==> src/rtl/inst_queue.sv <==
// Circular instruction queue between fetch and decode, replacing the IF/ID register.
// Define INST_QUEUE_BYPASS_EN to let enqueued lanes fill empty output lanes in the same cycle.
module inst_queue #(
  parameter int DEPTH  = 8,
  parameter int IN_W   = 2,
  parameter int OUT_W  = 2,
  parameter int PC_W   = 32,
  parameter int INST_W = 32
) (
  input  logic                       clk,
  input  logic                       rst,
  input  logic                       flush,
  input  logic [IN_W-1:0]            in_valid,
  input  logic [IN_W*PC_W-1:0]       in_pc,
  input  logic [IN_W*PC_W-1:0]       in_npc,
  input  logic [IN_W*INST_W-1:0]     in_inst,
  output logic                       in_ready,
  output logic [OUT_W-1:0]           out_valid,
  output logic [OUT_W*PC_W-1:0]      out_pc,
  output logic [OUT_W*PC_W-1:0]      out_npc,
  output logic [OUT_W*INST_W-1:0]    out_inst,
  input  logic [OUT_W-1:0]           out_take,
  output logic [$clog2(DEPTH+1)-1:0] count,
  output logic                       full,
  output logic                       empty
);

  localparam int PTR_W = $clog2(DEPTH);
  localparam int CNT_W = $clog2(DEPTH+1);

  logic [PC_W-1:0]   mem_pc   [DEPTH];
  logic [PC_W-1:0]   mem_npc  [DEPTH];
  logic [INST_W-1:0] mem_inst [DEPTH];

  logic [PTR_W-1:0] head, tail;
  logic [CNT_W-1:0] n_enq, n_deq, n_byp;
  logic             enq_run, deq_run;

  logic              wr_en   [IN_W];
  logic [PTR_W-1:0]  wr_addr [IN_W];
  logic [PC_W-1:0]   wr_pc   [IN_W];
  logic [PC_W-1:0]   wr_npc  [IN_W];
  logic [INST_W-1:0] wr_inst [IN_W];

  assign in_ready = (count <= CNT_W'(DEPTH - IN_W));
  assign full     = (count == CNT_W'(DEPTH));
  assign empty    = (count == '0);

  always_comb begin
    n_enq   = '0;
    enq_run = in_ready;
    for (int unsigned k = 0; k < IN_W; k++) begin
      if (enq_run && in_valid[k]) n_enq = n_enq + CNT_W'(1);
      else                        enq_run = 1'b0;
    end
  end

  // Read side: registered entries, optionally overlaid by same-cycle input lanes.
  always_comb begin
    logic [CNT_W-1:0] byp_k;
    byp_k = '0;
    for (int unsigned i = 0; i < OUT_W; i++) begin
      out_valid[i]                 = (count > CNT_W'(i));
      out_pc[i*PC_W +: PC_W]       = mem_pc[head + PTR_W'(i)];
      out_npc[i*PC_W +: PC_W]      = mem_npc[head + PTR_W'(i)];
      out_inst[i*INST_W +: INST_W] = mem_inst[head + PTR_W'(i)];
`ifdef INST_QUEUE_BYPASS_EN
      if (!flush && !rst && (CNT_W'(i) >= count)) begin
        byp_k = CNT_W'(i) - count;
        if (byp_k < n_enq) begin
          out_valid[i]                 = 1'b1;
          out_pc[i*PC_W +: PC_W]       = in_pc[int'(byp_k)*PC_W +: PC_W];
          out_npc[i*PC_W +: PC_W]      = in_npc[int'(byp_k)*PC_W +: PC_W];
          out_inst[i*INST_W +: INST_W] = in_inst[int'(byp_k)*INST_W +: INST_W];
        end
      end
`endif
    end
  end

  always_comb begin
    n_deq   = '0;
    deq_run = 1'b1;
    for (int unsigned i = 0; i < OUT_W; i++) begin
      if (deq_run && out_take[i] && out_valid[i]) n_deq = n_deq + CNT_W'(1);
      else                                        deq_run = 1'b0;
    end
  end

`ifdef INST_QUEUE_BYPASS_EN
  // Takes beyond the stored entries consume bypassed input lanes, which are never written.
  assign n_byp = (n_deq > count) ? (n_deq - count) : '0;
`else
  assign n_byp = '0;
`endif

  always_comb begin
    int unsigned src;
    for (int unsigned k = 0; k < IN_W; k++) begin
      src        = k + int'(n_byp);
      wr_en[k]   = !rst && !flush && (CNT_W'(src) < n_enq);
      wr_addr[k] = tail + PTR_W'(k);
      wr_pc[k]   = '0;
      wr_npc[k]  = '0;
      wr_inst[k] = '0;
      if (src < IN_W) begin
        wr_pc[k]   = in_pc[src*PC_W +: PC_W];
        wr_npc[k]  = in_npc[src*PC_W +: PC_W];
        wr_inst[k] = in_inst[src*INST_W +: INST_W];
      end
    end
  end

  always_ff @(posedge clk) begin
    for (int unsigned k = 0; k < IN_W; k++) begin
      if (wr_en[k]) begin
        mem_pc[wr_addr[k]]   <= wr_pc[k];
        mem_npc[wr_addr[k]]  <= wr_npc[k];
        mem_inst[wr_addr[k]] <= wr_inst[k];
      end
    end
  end

  always_ff @(posedge clk) begin
    if (rst || flush) begin
      head  <= '0;
      tail  <= '0;
      count <= '0;
    end else begin
      head  <= head + PTR_W'(n_deq - n_byp);
      tail  <= tail + PTR_W'(n_enq - n_byp);
      count <= count + n_enq - n_deq;
    end
  end

endmodule

==> config.mk <==
export PLATFORM = ihp-sg13g2
export DESIGN_NAME = inst_queue
export DESIGN_NICKNAME = d
export VERILOG_FILES = /design/src/rtl/inst_queue.sv
export SDC_FILE = /design/constraint.sdc
export NUM_CORES = 1
export LEC_CHECK = 0
export BUFFER_PORTS_ARGS = -buffer_cell sg13g2_buf_2
export CAP_MARGIN = 10
export CORE_MARGIN = 20
export CORE_UTILIZATION = 65
export CTS_BUF_LIST = sg13g2_buf_4
export DETAILED_ROUTE_END_ITERATION = 6
export GPL_TIMING_DRIVEN = 0
export PLACE_DENSITY = 0.95
export SKIP_CTS_REPAIR_TIMING = 1
export SLEW_MARGIN = 25
export SYNTH_ARGS = -nofsm -noshare
export SYNTH_HDL_FRONTEND = slang
export SYNTH_SLANG_ARGS = --single-unit
==> constraint.sdc <==
create_clock -name clk -period 2.1 [get_ports clk]
set_input_delay 0.42 -clock clk [delete_from_list [all_inputs] [get_ports clk]]
set_output_delay 0.42 -clock clk [all_outputs]
set_load 0.02 [all_outputs]
# After elaboration in Yosys (flattened, before gate mapping)
# Memories as Yosys holds them, arrays and structs flattened. A register that Yosys moved wholly into a read port is not among the register bits.
# Index checks and enable logic that the tools add are counted.
dict set report totals {
  regBits 10
  memories 3
  ramBits 768
}
dict set report op_classes {
  mux 13
  add_sub_neg 8
  reduce_logical 12
  n_eq_ne 1
  n_lt_le_gt_ge 5
}
# name depth width rd rd_ports_with_merged_regs wr line
set memory_table {}
lappend memory_table {mem_inst 8 32 2 1 2 33} ;# logic [INST_W-1:0] mem_inst [DEPTH];
lappend memory_table {mem_npc 8 32 2 1 2 32} ;# logic [PC_W-1:0] mem_npc [DEPTH];
lappend memory_table {mem_pc 8 32 2 1 2 31} ;# logic [PC_W-1:0] mem_pc [DEPTH];
# operator count
set op_table {}
lappend op_table {{$mux 3} 3}
lappend op_table {{$add 4x1->4 const B} 2}
lappend op_table {{$gt 4x1->1 const B} 2}
lappend op_table {{$logic_and 1x1->1} 8}
lappend op_table {{$lt 1x4->1 const A} 2}
lappend op_table {{$mux 1} 8}
lappend op_table {{$mux 4} 2}
lappend op_table {{$add 3x1->3 const B} 2}
lappend op_table {{$add 3x3->3} 2}
lappend op_table {{$add 4x4->4} 1}
lappend op_table {{$eq 4x4->1 const B} 1}
lappend op_table {{$le 4x3->1 const B} 1}
lappend op_table {{$logic_not 4->1} 1}
lappend op_table {{$sub 4x4->4} 1}
lappend op_table {{$logic_not 1->1} 2}
lappend op_table {{$logic_or 1x1->1} 1}

# Depth between registers and ports, before layout
dict set report depth {
  ltp_word 9
  depth_mapped 13
  depth_no_buf 6
}

# Worst setup path after synthesis
# Ideal clock, no wire load.
dict set report synth_path {
  path_kind {flip-flop to output port}
  from {reg head[0]}
  to {out out_npc[40]}
  slack_ns 0.602
  required_ns 1.680
  arrival_time_ns 1.078
  path_buffers 3
  path_stages_with_launch 5
  cell_sequence {dfrbpq_1 -> buf_2 -> buf_2 -> buf_1 -> mux4_1}
}
dict set report synth_via {
  elab_chain_cells 2
}
# item line
set synth_rtl {}
lappend synth_rtl {{start, declared} 35} ;# logic [PTR_W-1:0] head, tail;
lappend synth_rtl {{start signal, assigned} 130} ;# head <= head + PTR_W'(n_deq - n_byp);
lappend synth_rtl {{$add 3x1->3} 65} ;# out_npc[i*PC_W +: PC_W] = mem_npc[head + PTR_W'(i)];
lappend synth_rtl {{$mem_v2 8x32} n/a}
lappend synth_rtl {{end, declared} 20} ;# output logic [OUT_W*PC_W-1:0] out_npc,
# Every way passes these cells.

# Final worst setup path
dict set report layout_path {
  from {reg head[1]}
  to {out out_inst[63]}
}
dict set report layout_via {
  elab_chain_cells 2
}
# item line
set layout_rtl {}
lappend layout_rtl {{$add 3x1->3} 66} ;# out_inst[i*INST_W +: INST_W] = mem_inst[head + PTR_W'(i)];
lappend layout_rtl {{$mem_v2 8x32} n/a}
lappend layout_rtl {{end, declared} 21} ;# output logic [OUT_W*INST_W-1:0] out_inst,
# Every way passes these cells.

==> results.yml <==
cts:
  cts_sinks: 778
  cts_root_buffer: "buf_4"
  clk_pin_slew_ns: 0.06
  h-tree-depth: 5
  cts_buffers: 186
  clkLatencyLatePin_ns: 0.67
  clockBufferDepth: 4
  cts_tree: "done"
timing:
  finalCriticalPeriod_ns: 2.49
  drv_fanout: 1
  finalSetupViolations: 491
  rsz0062_at_grt: "yes"
  tns_ns: -67.89
  max_freq_mhz: 401
  whs_ns: 0.0745
  fin_ws_ns: -0.393
  tightest_slew_ns: 0.399
  fin_crit_sh_pct: 119
  slew_violations: 0
  finalHoldViolCount: 0
  final.setup_skew_ns: 0.0621
  slew_headroom_pct: 84.1
finish:
  fin_util_pct: 83.7
  finalInstanceArea_um2: 107000
  nets: 6441
  multi_input_area_um2: 39200
  syn_to_final_growth_pct: 27.0
  drive_above_1_share_pct: 20.9
  antenna_cells: 0
  fillers: 3011
  regArea_um2: 38100
synthesis:
  synth_top_area_share_pct: 45.3
  syn_area_per_cell_um2: 18.2
  synth_comb_area_leader: "multiplexers"
  synth_xor_area_share_pct: 0.155
  synthTopCellsByCount: "nand2_1 (1382), a22oi_1 (789), dfrbpq_1 (778)"
  synth_area_um2: 84200
  synth_seq_area_share_pct: 45.3
  ys_ff_latch: 778
  synthDistinctLibCells: 33
  yosys.area_share.simple_pct: 15.3
  synth_compound_area_share_pct: 10.9
  yosysWarnings: 1
  syn_inst: 4624
  synthFlopType: "dfrbpq_1"
  ys_top_cells_by_area: "dfrbpq_1 (45%), nand2_1 (12%), mux2_1 (11%), a22oi_1 (10%), mux4_1 (8.6%)"
  yosysTopAreaCell: "dfrbpq_1"
  synth.most_common_cell: "nand2_1"
  synthMuxAreaShare_pct: 20.0
outcome:
  violations: "DRC, fanout limit, setup timing"
  status: "finished with violations"
detailed_routing:
  viasPerCell: 8.96
  drt-total-wl_um: 370000
  first_pass_iters: 7
  drc: 7
  final_antenna_net_count: 0
  dr.first_iter.drc_count: 10845
  wl_per_cell_um: 58.6
  vias: 56568
job:
  drv_cap: 0
floorplan:
  die_h_um: 400
  initial_core_util_pct: 65.9
  tap_cells: 0
  core_area_um2: 128000
  fp.dieW_um: 400
  die-area_um2: 160000
  ios: 400
  rows: 94
setup_path:
  crit_fanout: 8
  cp-start-kind: "flip-flop"
  crit_arrival_ns: 2.07
  cp-end-kind: "primary output"
  path_class: "reg2out"
  crit_buf_inv: 7
  worstPathRequired_ns: 1.68
  critPathMaxStageDelay_ns: 0.34
  critPathSlowestCell: "mux4_1"
  cp_cell_sequence: "buf_8 > buf_16 > buf_16 > buf_16 > buf_16 > buf_16 > mux2_1 > mux4_1 > buf_8"
  critPathTopFamily: "buffers and inverters"
  cp_common_cell: "buf_16"
placed_design:
  io_buffers: 204
  place_congestion: 0.561
  hpwl_um: 211000
  place_area_um2: 94300
  pre_cts_slack_ns: -0.650
global_routing:
  antenna_found_initial: 2
  gr-total-overflow: 0
  grt_pass1_vias: 44173
  grt_max_degree: 17
  grt_pass1_wl_um: 393000
  track_usage_pct: 22.2
power_and_ir_drop:
  leakage_nw: 2570
  p_per_area_nw_per_um2: 359
  irDropWorstVdd_uv: 8800
worst_hold_path:
  hold_class: "in2reg"
layout make-up:
type | count | share of cell area (%)
Clock buffer | 195 | 2.65
Clock inverter | 65 | 0.372
Tie cell | 778 | 5.28
Sequential cell | 778 | 35.6
Timing Repair Buffer | 654 | 10.3
Inverter | 9 | 0.0475
Buffer | 598 | 9.01
Multi-Input combinational cell | 3237 | 36.7
metrics by stage:
stage	total power, mW	std cells
finish	38.4	6314
detailed placement	28.1	5959
global route	38.6	6314
global placement	27.7	5605
CTS	35.3	6219
floorplan	26.2	5401
per-layer routing:
layer   vias to the layer above  global-route usage, %  routed length, um
Metal4                     1852                   8.78              98400
Metal2                    25463                   48.5             125000
Metal5                        -                   1.37              15100
Metal1                    19725                      -                  -
Metal3                     9528                   32.6             132000
cells in the final DEF, fill, tap and decap left out, types with 5 or more instances in the layout:
cell type,count
mux4_1,190
nor2b_1,20
nand2_2,163
a21o_1,5
nor2_1,23
dlygate4sd3_1,6
mux2_1,484
buf_1,407
buf_8,262
a22oi_1,789
tiehi,778
mux2_2,43
buf_4,318
nand3_1,6
inv_1,51
nor4_2,6
inv_2,22
nor2_2,30
dfrbpq_1,776
o21ai_1,23
a21oi_2,13
nand2_1,1381
xnor2_1,6
buf_16,152
buf_2,302
a21oi_1,27
final timing paths:
path                              startpoint        endpoint  slack [ns]  cells past startpoint
worst max-delay path                 head[1]    out_inst[63]       -0.39                      9
worst min-delay path             in_inst[34]  mem_inst[5][2]        0.07                      3
worst max register to register       tail[0]  mem_npc[6][28]       -0.23                     13
worst min register to register  mem_pc[3][9]    mem_pc[3][9]        0.30                      2
power breakdown:
| group | switching, mW | internal [mW] |
|---|---|---|
| Combinational | 3.80 | 3.21 |
| Sequential | 1.01 | 22.0 |
| Clock | 4.83 | 3.55 |
state kept, by name (all words and copies together), names as in the netlist:
signal,flops
mem_inst,256
mem_npc,256
mem_pc,256
count,4
head,3
tail,3
logic make-up (layout without fill, tap and decap cells):
kind of cell,Yosys count,count (layout)
AO/OA/AOI/OAI,858,858
XOR/XNOR,9,9
buffers and inverters,608,1521
flip-flops,778,778
multiplexers,717,717
other,1,778
AND/OR/NAND/NOR,1653,1653
worst register-to-register path, delay by kind of cell, from the launching register on:
family / cells / stage delay, ns
DFF: 1 / 0.20
buffers and inverters: 8 / 1.35
AOI/OAI and AO/OA: 1 / 0.19
and+or+nand+nor: 4 / 0.48
(Power assumes the default switching activity.)
